File: src/rtl/drm_arb_pkg.sv
// drm_arb_pkg: shared widths and types for the drm_data2 two-master arbiter.
//   ADDR_WIDTH/DATA_WIDTH/BE_WIDTH : RAM geometry defaults (1024 x 8, one byte lane)
//   master_id_t                    : index of a requesting master (0 or 1)
//   ram_wr_t                       : bundle driven onto the RAM write port
package drm_arb_pkg;

    localparam int ADDR_WIDTH = 10;
    localparam int DATA_WIDTH = 8;
    localparam int BE_WIDTH   = DATA_WIDTH / 8;

    typedef logic master_id_t;

    typedef struct packed {
        logic                  en;
        logic [ADDR_WIDTH-1:0] addr;
        logic [DATA_WIDTH-1:0] data;
        logic [BE_WIDTH-1:0]   be;
    } ram_wr_t;

endpackage

File: src/rtl/drm_rr_arb2.sv
// drm_rr_arb2: two-request round-robin arbiter.
//   clk, rst : clock, synchronous active-high reset (pointer -> master 0)
//   req[1:0] : request per master
//   adv      : a grant was actually taken this cycle; move the pointer
//   grant    : one-hot (or zero) grant, combinational from req and pointer
module drm_rr_arb2
    import drm_arb_pkg::*;
(
    input  logic       clk,
    input  logic       rst,
    input  logic [1:0] req,
    input  logic       adv,
    output logic [1:0] grant
);

    master_id_t ptr;   // master holding priority this cycle

    always_comb begin
        grant = 2'b00;
        if (req[ptr])
            grant[ptr] = 1'b1;
        else if (req[~ptr])
            grant[~ptr] = 1'b1;
    end

    // After a grant, priority goes to the master that did not win.
    always_ff @(posedge clk) begin
        if (rst)
            ptr <= 1'b0;
        else if (adv && (grant != 2'b00))
            ptr <= master_id_t'(grant[0]);
    end

endmodule

File: src/rtl/drm_data2_arb.sv
// drm_data2_arb: two-master access controller for the drm_data2 simple
// dual-port RAM (1024x8, byte enable, read latency 1).
// Independent round-robin per RAM port: one write and one read per cycle.
// Read data returns to the issuing master one cycle after the handshake.
//   clk, rst         : clock and synchronous active-high reset
//   m_req_*          : per-master request channel, packed {m1,m0}
//   m_req_ready      : request accepted this cycle (combinational)
//   m_rsp_valid/rdata: read response, rdata shared and zero when not valid
//   ram_wr_*         : RAM write port
//   ram_rd_addr/data : RAM read port (no enable; address holds when idle)
// Optional build macro DRM_ARB_FWD_EN: a read hitting the address being
// written in the same cycle is granted immediately and the written bytes are
// merged into its response. Without it that read stalls one cycle.
module drm_data2_arb
    import drm_arb_pkg::*;
#(
    parameter int ADDR_WIDTH = drm_arb_pkg::ADDR_WIDTH,
    parameter int DATA_WIDTH = drm_arb_pkg::DATA_WIDTH,
    parameter int BE_WIDTH   = drm_arb_pkg::BE_WIDTH
) (
    input  logic                       clk,
    input  logic                       rst,
    input  logic [1:0]                 m_req_valid,
    output logic [1:0]                 m_req_ready,
    input  logic [1:0]                 m_req_we,
    input  logic [1:0][ADDR_WIDTH-1:0] m_req_addr,
    input  logic [1:0][DATA_WIDTH-1:0] m_req_wdata,
    input  logic [1:0][BE_WIDTH-1:0]   m_req_be,
    output logic [1:0]                 m_rsp_valid,
    output logic [DATA_WIDTH-1:0]      m_rsp_rdata,
    output logic                       ram_wr_en,
    output logic [ADDR_WIDTH-1:0]      ram_wr_addr,
    output logic [DATA_WIDTH-1:0]      ram_wr_data,
    output logic [BE_WIDTH-1:0]        ram_wr_byte_en,
    output logic [ADDR_WIDTH-1:0]      ram_rd_addr,
    input  logic [DATA_WIDTH-1:0]      ram_rd_data
);

    logic [1:0]            wr_req, rd_req, wr_gnt, rd_cand, rd_gnt;
    master_id_t            wr_id, rd_id, rsp_id;
    logic                  hazard, rsp_pend;
    logic [ADDR_WIDTH-1:0] rd_addr_q;
    logic [DATA_WIDTH-1:0] rsp_data;
    ram_wr_t               wr;

    // Nothing is granted while reset is held.
    assign wr_req = m_req_valid &  m_req_we & {2{~rst}};
    assign rd_req = m_req_valid & ~m_req_we & {2{~rst}};

    drm_rr_arb2 u_wr_arb (.clk(clk), .rst(rst), .req(wr_req), .adv(1'b1),      .grant(wr_gnt));
    drm_rr_arb2 u_rd_arb (.clk(clk), .rst(rst), .req(rd_req), .adv(|rd_gnt),   .grant(rd_cand));

    assign wr_id  = wr_gnt[1];
    assign rd_id  = rd_cand[1];
    assign hazard = (|wr_gnt) && (|rd_cand) && (m_req_addr[wr_id] == m_req_addr[rd_id]);

`ifdef DRM_ARB_FWD_EN
    assign rd_gnt = rd_cand;
`else
    // Stalled read keeps its priority (adv low) and wins next cycle.
    assign rd_gnt = hazard ? 2'b00 : rd_cand;
`endif

    assign m_req_ready = wr_gnt | rd_gnt;

    always_comb begin
        wr = '0;
        if (|wr_gnt) begin
            wr.en   = 1'b1;
            wr.addr = m_req_addr[wr_id];
            wr.data = m_req_wdata[wr_id];
            wr.be   = m_req_be[wr_id];
        end
    end

    assign ram_wr_en      = wr.en;
    assign ram_wr_addr    = wr.addr;
    assign ram_wr_data    = wr.data;
    assign ram_wr_byte_en = wr.be;
    assign ram_rd_addr    = rst ? '0 : ((|rd_gnt) ? m_req_addr[rd_id] : rd_addr_q);

`ifdef DRM_ARB_FWD_EN
    logic                  fwd_hit;
    logic [DATA_WIDTH-1:0] fwd_data;
    logic [BE_WIDTH-1:0]   fwd_be;

    // RAM returns pre-write data on a same-cycle collision; patch written lanes.
    always_comb begin
        rsp_data = ram_rd_data;
        for (int b = 0; b < BE_WIDTH; b++)
            if (fwd_hit && fwd_be[b])
                rsp_data[b*8 +: 8] = fwd_data[b*8 +: 8];
    end

    always_ff @(posedge clk) begin
        if (rst) begin
            fwd_hit  <= 1'b0;
            fwd_data <= '0;
            fwd_be   <= '0;
        end else begin
            fwd_hit  <= hazard;
            fwd_data <= m_req_wdata[wr_id];
            fwd_be   <= m_req_be[wr_id];
        end
    end
`else
    assign rsp_data = ram_rd_data;
`endif

    always_ff @(posedge clk) begin
        if (rst) begin
            rd_addr_q <= '0;
            rsp_pend  <= 1'b0;
            rsp_id    <= 1'b0;
        end else begin
            if (|rd_gnt)
                rd_addr_q <= m_req_addr[rd_id];
            rsp_pend <= |rd_gnt;
            rsp_id   <= rd_id;
        end
    end

    // A response due in a reset cycle is dropped.
    assign m_rsp_valid = (rsp_pend && !rst) ? {rsp_id, ~rsp_id} : 2'b00;
    assign m_rsp_rdata = (m_rsp_valid != 2'b00) ? rsp_data : '0;

endmodule

File: config.mk
export PLATFORM = asap7
export DESIGN_NAME = drm_data2_arb
export DESIGN_NICKNAME = d
export VERILOG_FILES = /design/src/rtl/drm_arb_pkg.sv /design/src/rtl/drm_rr_arb2.sv /design/src/rtl/drm_data2_arb.sv
export SDC_FILE = /design/constraint.sdc
export NUM_CORES = 1
export LEC_CHECK = 0
export ABC_AREA = 1
export BUFFER_PORTS_ARGS = -buffer_cell BUFx2_ASAP7_75t_R
export CORE_ASPECT_RATIO = 0.9
export CORE_MARGIN = 0.5
export CORE_UTILIZATION = 43
export CORNER = TC
export CTS_BUF_LIST = BUFx16f_ASAP7_75t_R
export DETAILED_ROUTE_END_ITERATION = 8
export PLACE_DENSITY = 0.79
export SYNTH_ARGS = -nofsm -noshare
export SYNTH_HDL_FRONTEND = slang
export SYNTH_SLANG_ARGS = --single-unit
File: constraint.sdc
# times in ps, capacitances in fF
create_clock -name clk -period 499 [get_ports clk]
set_clock_uncertainty 5 [all_clocks]
set_input_delay 124.75 -clock clk [delete_from_list [all_inputs] [get_ports clk]]
set_output_delay 124.75 -clock clk [all_outputs]
set_load 1 [all_outputs]
Word-level counts from Yosys, hierarchy flattened
Index checks and enable logic that the tools add are counted.
{"block": "op_classes", "magnitude_cmp": 10, "n_eq_ne": 1, "n_mux": 34, "bitwise": 10, "reduce_logical": 15}
{"operator": "$mux W10", "n": 6}
{"operator": "$mux W8", "n": 3}
{"operator": "$mux W20", "n": 1}
{"operator": "$mux W1", "n": 14}
{"operator": "$lt A1 B2 Y1 const B", "n": 6}
{"operator": "$mux W2", "n": 6}
{"operator": "$eq A10 B10 Y1", "n": 1}
{"operator": "$and A2 B2 Y2", "n": 4}
{"operator": "$logic_and A1 B1 Y1", "n": 8}
{"operator": "$reduce_bool A2 Y1", "n": 3}
{"operator": "$reduce_or A2 Y1", "n": 3}
{"operator": "$demux W1 S1", "n": 4}
{"operator": "$ge A1 B1 Y1 const B", "n": 4}
{"operator": "$not A1 Y1", "n": 4}
{"operator": "$not A2 Y2", "n": 1}
{"operator": "$or A2 B2 Y2", "n": 1}
{"operator": "$logic_not A1 Y1", "n": 1}
{"block": "word_totals", "register_bits": 14, "inputBits": 52, "output_inout_bits": 42, "word_cells": 75}

Depth between registers and ports, before layout
Gate-level depths: netlist of run 1.
{"block": "logic_depth", "depth_word": 15, "mapped_depth": 16, "ltp_nobuf": 13}

Cells and area by module
A second synthesis of run 1 with hierarchy kept.
{"block": "hier_totals", "hier_cells": 218, "hier_area_um2": 24.290}
{"mod": "drm_data2_arb", "instances": 1, "cells_each": 196, "area_each_um2": 22.045, "seq_area_each_um2": 3.499}
{"mod": "drm_rr_arb2", "instances": 2, "cells_each": 11, "area_each_um2": 1.123, "seq_area_each_um2": 0.292}

Worst setup path before layout of run 1
Ideal clock, no wire load.
{"block": "synth_timing", "path_kind": "in2out", "start": "in rst", "end": "out ram_rd_addr[0]", "arrival_ps": 399.0, "required_time_ps": 369.2, "path_slack_ps": -29.8, "path_stages": 13, "path_buffers": 3, "cell_sequence": "BUFx6f -> INVx5 -> NAND3x2 -> INVx4 -> NAND2x2 -> BUFx6f -> OAI21x1 -> XOR2x2 -> NAND3x2 -> NOR3x1 -> BUFx3 -> OAI21x1 -> AOI21x1"}
{"block": "synth_between", "elab_chain_len": 14, "elab_cells_between_ends": 28, "classes_between": "eq/ne (1); mux (19); bitwise (3); reduce/logical (5)"}
{"element": "start, declared", "line": "drm_data2_arb.sv:22", "rtl": "input logic rst,"}
{"element": "$not A1 Y1", "line": "drm_data2_arb.sv:47, drm_data2_arb.sv:48"}
{"element": "$and A2 B2 Y2 (on tied branches)", "line": "drm_data2_arb.sv:47, drm_data2_arb.sv:48"}
{"element": "$mux W1 (not written as such) (2 in a row)", "line": "drm_rr_arb2.sv:22", "rtl": "else if (req[~ptr])"}
{"element": "$mux W2", "line": "drm_rr_arb2.sv:22"}
{"element": "$mux W2", "line": "drm_rr_arb2.sv:20", "rtl": "if (req[ptr])"}
{"element": "$mux W10 (on tied branches) (2 in a row)", "line": "drm_data2_arb.sv:55, drm_data2_arb.sv:80"}
{"element": "$eq A10 B10 Y1", "line": "drm_data2_arb.sv:55", "rtl": "assign hazard = (|wr_gnt) && (|rd_cand) && (m_req_addr[wr_id] == m_req_addr[rd_id]);"}
{"element": "$logic_and A1 B1 Y1", "line": "drm_data2_arb.sv:55"}
{"element": "$mux W2", "line": "drm_data2_arb.sv:61", "rtl": "assign rd_gnt = hazard ? 2'b00 : rd_cand;"}
{"element": "$reduce_or A2 Y1", "line": "drm_data2_arb.sv:80", "rtl": "assign ram_rd_addr = rst ? '0 : ((|rd_gnt) ? m_req_addr[rd_id] : rd_addr_q);"}
{"element": "$mux W10"}
{"element": "$mux W10 (*)"}
{"element": "end, declared", "line": "drm_data2_arb.sv:35", "rtl": "output logic [ADDR_WIDTH-1:0] ram_rd_addr,"}
Every way passes the cells marked *; elsewhere a longest branch is shown, timed or not. The select of a mux whose other input is x is not followed.

Final worst setup path of run 1
{"block": "layout_timing", "start": "in m_req_valid[0]", "end": "out ram_rd_addr[7]"}
{"block": "layout_between", "elab_chain_len": 14, "elab_cells_between_ends": 29, "classes_between": "eq/ne (1); mux (19); bitwise (4); reduce/logical (5)"}
{"element": "start, declared", "line": "drm_data2_arb.sv:23", "rtl": "input logic [1:0] m_req_valid,"}
{"element": "$and A2 B2 Y2 (on tied branches) (2 in a row)", "line": "drm_data2_arb.sv:47, drm_data2_arb.sv:48"}
{"element": "$mux W1 (not written as such) (2 in a row)", "line": "drm_rr_arb2.sv:22"}
{"element": "$mux W2", "line": "drm_rr_arb2.sv:22"}
{"element": "$mux W2", "line": "drm_rr_arb2.sv:20"}
{"element": "$mux W10 (on tied branches) (2 in a row)", "line": "drm_data2_arb.sv:55, drm_data2_arb.sv:80"}
{"element": "$eq A10 B10 Y1", "line": "drm_data2_arb.sv:55"}
{"element": "$logic_and A1 B1 Y1", "line": "drm_data2_arb.sv:55"}
{"element": "$mux W2", "line": "drm_data2_arb.sv:61"}
{"element": "$reduce_or A2 Y1", "line": "drm_data2_arb.sv:80"}
{"element": "$mux W10 (*) (2 in a row)"}
Marks and branches as above.

==> results of run 1 <==
[per-layer routing]
metal	up-vias	routed length (um)
M7	-	0
M6	0	0
M5	2	46
M3	190	381
M4	66	73
M1	1187	-
M2	1531	277
[sequential cells by signal, summed over array words and instances (netlist names)]
signal / count
rd_addr_q: 10
u_wr_arb.ptr: 1
rsp_id: 1
u_rd_arb.ptr: 1
rsp_pend: 1
[cell families (layout without fill, tap and decap cells)]
group	count (synthesis)	count (layout)	synth area share [%]
XOR/XNOR	5	5	2.69
AO/OA/AOI/OAI	90	90	33.7
flip-flops	14	14	13.7
buffers and inverters	64	220	12.8
AND/OR/NAND/NOR	101	101	37.1
[worst max-delay path, delay by kind of cell]
kind                      cells  cell delay [ps]
AOI/OAI and AO/OA             3               60
xor gates and xnor gates      1               35
buffers and inverters         6              129
and+or+nand+nor               5               74
[cell usage in the layout, fill, tap and decap left out, drive strengths merged]
| master | count |
|---|---|
| NAND2 | 43 |
| OAI21 | 51 |
| OA21 | 22 |
| OR3 | 1 |
| INV | 49 |
| BUF | 171 |
| OA211 | 1 |
| AO21 | 4 |
| NOR2 | 21 |
| AND3 | 10 |
| AOI21 | 12 |
| AND2 | 3 |
| NOR3 | 4 |
| XOR2 | 5 |
| DFFHQN | 14 |
| NAND3 | 18 |
| OR2 | 1 |
[timing repair]
item / in CTS / in global routing
pin swaps: 50 / 13
gates cloned: 3 / 0
gates resized for setup: 51 / 6
setup buffers: 17 / 4
setup endpoints to repair: 21 / 21
[metrics by stage]
stage / instance area, sq um / TNS, ps
floorplan: 30.1 / -250
global placement: 42.1 / -749
detailed placement: 42.1 / -845
CTS: 47.0 / -598
global route: 47.7 / -817
finish: 47.7 / -649
[worst paths after layout]
check / startpoint / to / slack [ps] / depth (start not counted)
worst min-delay path: rd_addr_q[0] / rd_addr_q[0] / 58 / 3
worst min register to register: rd_addr_q[0] / rd_addr_q[0] / 58 / 3
worst max register to register: u_rd_arb.ptr / rd_addr_q[1] / 128 / 15
worst max-delay path: m_req_valid[0] / ram_rd_addr[7] / -60 / 15
[power by group]
part | total [mW] | leakage, nW | internal (mW) | switching, mW
registers | 0.0369 | 3.13 | 0.0362 | 0.000672
clock network | 0.0570 | 1.59 | 0.0420 | 0.0149
logic | 0.0890 | 41.5 | 0.0444 | 0.0446
total | 0.183 | 46.2 | 0.123 | 0.0602
[cell type report]
class | count | area, sq um | share of cell area [%]
flip-flops and latches | 14 | 4.08 | 8.57
clock buffers | 3 | 0.962 | 2.02
repair buffers | 168 | 15.4 | 32.4
clock inverters | 1 | 0.0583 | 0.122
well taps | 58 | 1.69 | 3.55
inverters | 48 | 2.33 | 4.89
multi-input cells | 196 | 23.1 | 48.5
==> flow_metrics.tcl, run 1 <==
set metrics [dict create \
    vdd_drop_max_uv 1990 \
    hold_ws_ps 58.4 \
    synth-seq-cells 14 \
    initial_core_util_pct 43.8 \
    dp_cells 462 \
    synth-async-reset-ratio_pct 0 \
    timing.critical_path.slowest_cell_delay_ps 35 \
    power_density_mw_per_mm2 3840 \
    use_m2_pct 23.9 \
    cp-start-kind "primary input" \
    netlist_top_cells_count "OAI21x1, INVx1, NAND2x1" \
    die_h_um 8.90 \
    fin_cells 488 \
    leakagePower_nw 46.2 \
    worstMarginPinSlew_ps 68.1 \
    path_class "in -> out" \
    root_buffer "BUFx16f" \
    via_per_inst 6.10 \
    yosysWarnings 1 \
    violations "setup timing" \
    slowest_stage "XOR2x2" \
    max-slew-margin-rel_pct 78.7 \
    portBuffers 93 \
    via_count 2976 \
    worstPathCellList "BUFx12f -> BUFx6f -> NAND3x2 -> BUFx6f -> BUFx12f -> AO21x1 -> NAND2x1 -> XOR2x2 -> NAND3x2 -> NOR2x1 -> AOI21x1 -> BUFx3 -> NAND2x1 -> AOI21x1 -> BUFx3" \
    yosysSeqAreaShare_pct 13.7 \
    placeableCoreArea_sq_um 68.1 \
    final_layout_size_suffix_gt1_share_pct 54.0 \
    cts_tree "done" \
    dp.final_hpwl_um 563 \
    wl_um 779 \
    m3_usage_pct 23.9 \
    syn_inst 274 \
    synthesis.area_sq_um 29.8 \
    cts_hold_buf 0 \
    place_ws_ps -69.6 \
    antenna_cells 0 \
    drv_slew 0 \
    antenna_left 0 \
    cts.sinks 14 \
    grt_pass1_vias 2991 \
    mappedNetlistNets 326 \
    synth_top_area_share_pct 19.9 \
    dieWidth_um 9.78 \
    period_share_pct 112 \
    yosysMostFrequentCell "OAI21x1" \
    cts_inserted_buffers 3 \
    critPathRequiredTime_ps 369 \
    power_mw 0.183 \
    syn_area_per_cell_sq_um 0.109 \
    clk_path_buf_depth 2 \
    yosysTopAreaCell "OAI21x1" \
    drt_iter0_markers 44 \
    postLayoutCoreUtil_pct 70.0 \
    setup-violations-final 17 \
    hold_violations 0 \
    arrival_ps 429 \
    ys_types 26 \
    postLayoutSetupSlackWorst_ps -60.2 \
    track_usage_pct 11.4 \
    clk_pin_slew_ps 9 \
    grtUsagem4_pct 2.73 \
    gp_congestion 0.527 \
    clk_latency_ps 35 \
    finalCriticalPeriod_ps 559 \
    critPathCaptureType "output pin" \
    io_pins 94 \
    area_growth_pct 59.8 \
    grt_overflow 0 \
    rsz0062_at_grt "yes" \
    drv_cap 0 \
    nNetsFinal 483 \
    grt_max_degree 15 \
    drt_first_pass_iters 4 \
    rows 29 \
    top_usage_layer "M2" \
    fillers 325 \
    hold_path.class "reg -> reg" \
    htree_levels 1 \
    fmax_ghz 1.79 \
    drc 0 \
    dieArea_sq_um 87.0 \
    ys.flop_type "DFFHQNx1" \
    synth_area_leaders "OAI21x1, DFFHQNx1, NAND2x1" \
    grt_first_pass_wirelength_um 1280 \
    wl_per_cell_um 1.60 \
    worst-path-max-fanout 8 \
    outcome "finished with violations" \
]
(Power assumes the default switching activity.)
==> run 2, diff against run 1 <==
- PLACE_DENSITY: 0.79 -> 0.76
- clock period: 499 -> 636 ps (I/O delays scaled with it)
==> run 2 against run 1 <==
The flow now finishes without violations. Count of clock-buffer cells in the layout stayed put. Non-clock buffer count fell by 34. Sequential cell count unchanged. Sequential share of layout area rose by 1.1 points. Core utilization decreased by 7.7 points. Sequential power is 22% lower. Setup slack improved by 72 ps. Worst hold slack worse by 0.56 ps. Critical path type unchanged. Critical endpoint is now ram_rd_addr[9]. Largest cell class unchanged. Largest power group unchanged.
==> flow_metrics.tcl, run 2 (synthesized netlist as in run 1, its figures left out) <==
set metrics [dict create \
    hp-start "rd_addr_q[6]" \
    portBuffers 93 \
    drv_cap 0 \
    grt_first_pass_wirelength_um 1110 \
    dp.final_hpwl_um 544 \
    cts_tree "done" \
    drt_iter0_markers 72 \
    reg2reg_to "rd_addr_q[0]" \
    arrival_ps 460 \
    r2r_setup_slack_ps 288 \
    route.m4.wl_um 63 \
    dieArea_sq_um 87.0 \
    grt_overflow 0 \
    grt_max_degree 15 \
    finalCriticalPeriod_ps 624 \
    max-slew-margin-rel_pct 74.6 \
    via_per_inst 6.00 \
    final_cell_mix "BUFx2, OAI21x1, INVx1" \
    dieWidth_um 9.78 \
    timing.critical_path.slowest_cell_delay_ps 29 \
    top_layer_used "M5" \
    worstPathCellList "BUFx6f -> INVx2 -> NAND2x1 -> NOR2x1 -> BUFx6f -> OAI21x1 -> NAND2x1 -> NAND2x1 -> NAND2x1 -> NOR2x1 -> NAND2x1 -> NOR2x1 -> AOI21x1 -> BUFx3 -> NAND2x1 -> AOI21x1 -> BUFx2" \
    antenna_left 0 \
    antenna_cells 0 \
    critPathCaptureType "output pin" \
    initial_core_util_pct 43.8 \
    path_buf_inv 5 \
    drt_first_pass_iters 2 \
    cp_top_family "simple AND/OR/NAND/NOR gates" \
    critPathRequiredTime_ps 472 \
    clk_pin_slew_ps 9 \
    wl_per_cell_um 1.50 \
    clk_path_buf_depth 2 \
    grt_pass1_vias 2674 \
    area_growth_pct 42.1 \
    cp-start-kind "primary input" \
    placeableCoreArea_sq_um 68.1 \
    power_density_mw_per_mm2 3110 \
    worst-path-max-fanout 12 \
    worstMarginPinSlew_ps 81.3 \
    cts.sinks 14 \
    r2r_cells 14 \
    largest_register_ffs 10 \
    hold_violations 0 \
    place_ws_ps -6.67 \
    gp_congestion 0.549 \
    via_count 2728 \
    outcome "completed" \
    path_class "in -> out" \
    htree_levels 1 \
    root_buffer "BUFx16f" \
    hold_path.class "reg -> reg" \
    cp.depth 17 \
    vdd_drop_max_uv 1320 \
    setup-violations-final 0 \
    drc 0 \
    cts_hold_buf 0 \
    io_pins 94 \
    cts_inserted_buffers 3 \
    final_layout_size_suffix_gt1_share_pct 46.3 \
    cpMostUsedCell "NAND2x1" \
    fmax_ghz 1.60 \
    layout_commonest_cell "BUFx2" \
    hold_ws_ps 57.8 \
    leakagePower_nw 38.6 \
    period_share_pct 98.2 \
    wl_um 681 \
    slowest_stage "BUFx3" \
    die_h_um 8.90 \
    nNetsFinal 450 \
    dr_wl_m3_um 327 \
    postLayoutSetupSlackWorst_ps 11.6 \
    rows 29 \
    crit_start "m_req_we[0]" \
    track_usage_pct 9.64 \
    drv_slew 0 \
    clk_latency_ps 36 \
    largest-register "rd_addr_q" \
    wl_m2_um 249 \
    r2r_start "u_wr_arb.ptr" \
    crit_end "ram_rd_addr[9]" \
]
## run 2: cell types whose count changed in the layout (fill, tap and decap cells not counted), moves of 4 or more
cell	change
NAND2x2	-7
NAND3x2	-4
NAND2x1	+8
BUFx2	+10
NAND3x1	+4
BUFx6f	-6
BUFx12f	-4
BUFx3	-34
## run 2: how the worst min path moves through the flow
stage | to | cells after the start | slack (ps)
finish | rd_addr_q[6] | 3 | 58
global route | rd_addr_q[2] | 3 | 61
CTS | rd_addr_q[0] | 3 | 58
detailed placement | rd_addr_q[5] | 3 | 58
global placement | rd_addr_q[4] | 3 | 57
floorplan | rd_addr_q[0] | 3 | 59
## run 2: per-stage QoR
stage,power (mW),utilization [%],cells,setup TNS (ps),area [sq um]
2_1_floorplan,0.0673,-,274,0,29.8
3_3_place_gp,0.0841,58.2,437,-3.02,39.6
3_5_place_dp,0.0846,58.2,437,-53.7,39.6
4_1_cts,0.129,59.9,442,0,40.8
5_1_grt,0.136,62.3,455,-11.5,42.4
6_report,0.132,62.3,455,0,42.4
## run 2: final cells by class
cell class	count	area, sq um
inverter	48	2.27
clock inverter	1	0.0583
clock buffer	3	0.962
tap	58	1.69
sequential	14	4.08
fill	383	25.7
multi-input combinational	197	22.1
timing repair buffer	134	11.3
## run 2: what timing repair did
action / in CTS / in global routing
setup endpoints to repair: 10 / 10
endpoints found under the hold margin: 0 / 0
resized for setup: 2 / 20
setup buffers: 0 / 11
pin swaps: 1 / 13
cloned: 1 / 2
## run 2: tightest hold or removal path, cell delays in order, from the launching register on
cell	delay [ps]
DFFHQNx1	47
INVx1	10
OAI21x1	8
AOI21x1	10
## run 2: routing by layer
| layer | global-route usage (%) | vias to the layer above |
|---|---|---|
| M7 | 0 | - |
| M6 | 0 | 0 |
| M5 | 3.89 | 0 |
| M4 | 2.27 | 64 |
| M3 | 19.4 | 169 |
| M2 | 21.1 | 1370 |
| M1 | - | 1125 |
## run 2: report_power, final
group | total [mW] | internal [mW] | switching, mW
logic | 0.0584 | 0.0270 | 0.0314
clock network | 0.0447 | 0.0330 | 0.0118
registers | 0.0289 | 0.0284 | 0.000472
==> run 3, diff against run 2 <==
- ABC_AREA: 1 -> not set
- PLACE_DENSITY: 0.76 -> 0.81
- clock period: 636 -> 770 ps (I/O delays scaled with it)
==> run 3 against run 2 <==
Sequential cell count is the same. Count of clock-buffer cells in the layout is the same. Largest cell class unchanged. Via count is 22% lower. Critical endpoint is now ram_rd_addr[1]. Critical path depth decreased by 6. Clock power shrank 18%.
==> flow_metrics.tcl, run 3 <==
set metrics [dict create \
    syn_area_per_cell_sq_um 0.111 \
    dp_cells 336 \
    synth-simple-area-share_pct 32.9 \
    clk_latency_ps 35 \
    cts.sinks 14 \
    ys.flop_type "DFFHQNx1" \
    postLayoutSetupSlackWorst_ps 39.9 \
    area_growth_pct 39.6 \
    holdPathStages 1 \
    arrival_ps 533 \
    antenna_cells 0 \
    synth-async-reset-ratio_pct 0 \
    hold_path.class "reg -> reg" \
    wl_per_cell_um 1.47 \
    rsz0062_at_grt "no" \
    synthesis.area_sq_um 22.2 \
    synth_comb_area_leader "compound AO/OA/AOI/OAI gates" \
    drv_slew 0 \
    dieWidth_um 8.57 \
    drv_cap 0 \
    power_density_mw_per_mm2 2940 \
    final_layout_size_suffix_gt1_share_pct 61.4 \
    critPathCaptureType "output pin" \
    cpMostUsedCell "BUFx2" \
    synth_top_area_share_pct 19.3 \
    cp-start-kind "primary input" \
    finalCriticalPeriod_ps 730 \
    r2r_setup_slack_ps 399 \
    critPathRequiredTime_ps 573 \
    die_h_um 7.81 \
    place_ws_ps 42.8 \
    final_cell_mix "BUFx2, AND2x2, AO21x1" \
    wl_m2_um 189 \
    drc 0 \
    via_per_inst 6.24 \
    root_buffer "BUFx16f" \
    cp_top_family "simple AND/OR/NAND/NOR gates" \
    dp.final_hpwl_um 423 \
    min_to "rd_addr_q[6]" \
    path_buf_inv 3 \
    synth_compound_area_share_pct 37.5 \
    io_pins 94 \
    gp_congestion 0.535 \
    post_cts_resized 0 \
    ys_types 31 \
    synth-seq-cells 14 \
    clk_pin_slew_ps 9 \
    fmax_ghz 1.37 \
    via_count 2121 \
    drt_iter0_markers 36 \
    r2r_start "u_wr_arb.ptr" \
    mappedNetlistNets 251 \
    grt_pass1_vias 2140 \
    grt_first_pass_wirelength_um 853 \
    largest_register_ffs 10 \
    grt_overflow 0 \
    setup-violations-final 0 \
    antenna_left 0 \
    vdd_drop_max_uv 991 \
    outcome "completed" \
    yosysSeqAreaShare_pct 18.4 \
    worst-path-max-fanout 12 \
    setup_tns_ps 0 \
    reg2reg_to "rd_addr_q[1]" \
    cts_tree "done" \
    synthAdderAreaFrac_pct 0 \
    yosysTopAreaCell "AND2x2" \
    path_class "in -> out" \
    track_usage_pct 9.74 \
    worstPathCellList "BUFx2 -> AND3x1 -> NOR3x1 -> AO32x1 -> OR5x1 -> OR2x2 -> NAND2x2 -> INVx2 -> OA211x2 -> AOI211x1 -> BUFx2" \
    netlist_top_cells_count "AND2x2, AO21x1, INVx1" \
    clk_path_buf_depth 2 \
    placeableCoreArea_sq_um 50.7 \
    synth_xor_area_share_pct 2.17 \
    rows 25 \
    htree_levels 1 \
    route.m4.wl_um 48 \
    layout_commonest_cell "BUFx2" \
    r2r_cells 9 \
    slowest_stage "AO32x1" \
    largest-register "rd_addr_q" \
    grt_max_degree 21 \
    cts_hold_buf 0 \
    hold_violations 0 \
    dr_wl_m3_um 234 \
    nNetsFinal 343 \
    dieArea_sq_um 66.9 \
    cts_setup_buffers 0 \
    drt_first_pass_iters 2 \
    worstMarginPinSlew_ps 83.1 \
    max-slew-margin-rel_pct 74.0 \
    yosysMostFrequentCell "AND2x2" \
    initial_core_util_pct 43.8 \
    yosysWarnings 1 \
    period_share_pct 94.8 \
    synth_area_leaders "AND2x2, DFFHQNx1, AO21x1" \
    cts_inserted_buffers 3 \
    leakagePower_nw 29.1 \
    postLayoutCoreUtil_pct 61.1 \
    hp-start "rd_addr_q[6]" \
    portBuffers 93 \
    wl_um 501 \
    syn_inst 199 \
    timing.critical_path.slowest_cell_delay_ps 48 \
    fin_cells 340 \
]
## run 3: cell count changes after synthesis, moves of 17 or more
| cell | change |
|---|---|
| OAI21x1 | -47 |
| AND2x2 | +46 |
| NAND2x1 | -38 |
| INVx1 | -27 |
| AO21x1 | +24 |
| OA21x2 | -18 |
| NOR2x1 | -17 |
## run 3: cell type report
cell class,instances,area (sq um)
flip-flops and latches,14,4.08
well taps,50,1.46
fillers,311,19.7
multi-input cells,152,16.1
clock inverters,1,0.0583
repair buffers,100,7.39
clock buffers,3,0.962
inverters,20,0.919
## run 3: stage by stage
step,area [sq um],hold WS [ps],total power [mW]
6_report,31.0,52.9,0.0911
3_3_place_gp,29.9,52.2,0.0548
4_1_cts,31.0,53.1,0.0914
2_1_floorplan,22.2,54.6,0.0443
3_5_place_dp,29.9,51.9,0.0549
5_1_grt,31.0,54.4,0.0938
## run 3: kinds of logic after synthesis
group | count (synthesis)
flip-flops | 14
buffers and inverters | 33
AND/OR/NAND/NOR | 78
AO/OA/AOI/OAI | 71
XOR/XNOR | 3
## run 3: layer usage
metal | vias to the layer above | track usage [%] | share of wire, %
M7 | - | 0 | 0
M6 | 0 | 0 | 0
M5 | 0 | 3.15 | 5.8
M4 | 58 | 4.08 | 9.6
M3 | 140 | 19.1 | 47
M2 | 1042 | 20.8 | 38
M1 | 881 | - | -
## run 3: worst register-to-register path: cells and delay by family, from the launching register on
family,cells,stage delay (ps)
simple gates,5,164
buf+inv,1,18
compound gates,3,111
flops,1,55
## run 3: worst max-delay path by stage
stage,from,endpoint,slack (ps),cells after the start
6_report,m_req_valid[0],ram_rd_addr[1],40,11
3_3_place_gp,m_req_valid[0],ram_rd_addr[1],46,11
3_5_place_dp,m_req_valid[0],ram_rd_addr[1],43,11
5_1_grt,m_req_valid[0],ram_rd_addr[3],27,11
4_1_cts,m_req_valid[0],ram_rd_addr[1],41,11
2_1_floorplan,rst,ram_rd_addr[5],99,12
## run 3: power by group
| group | switching, mW | total, mW | leakage [nW] | internal (mW) |
|---|---|---|---|---|
| Sequential | 0.000792 | 0.0249 | 3.15 | 0.0241 |
| Clock | 0.00943 | 0.0367 | 1.59 | 0.0272 |
| Combinational | 0.0134 | 0.0295 | 24.4 | 0.0161 |
| Total | 0.0236 | 0.0911 | 29.1 | 0.0675 |
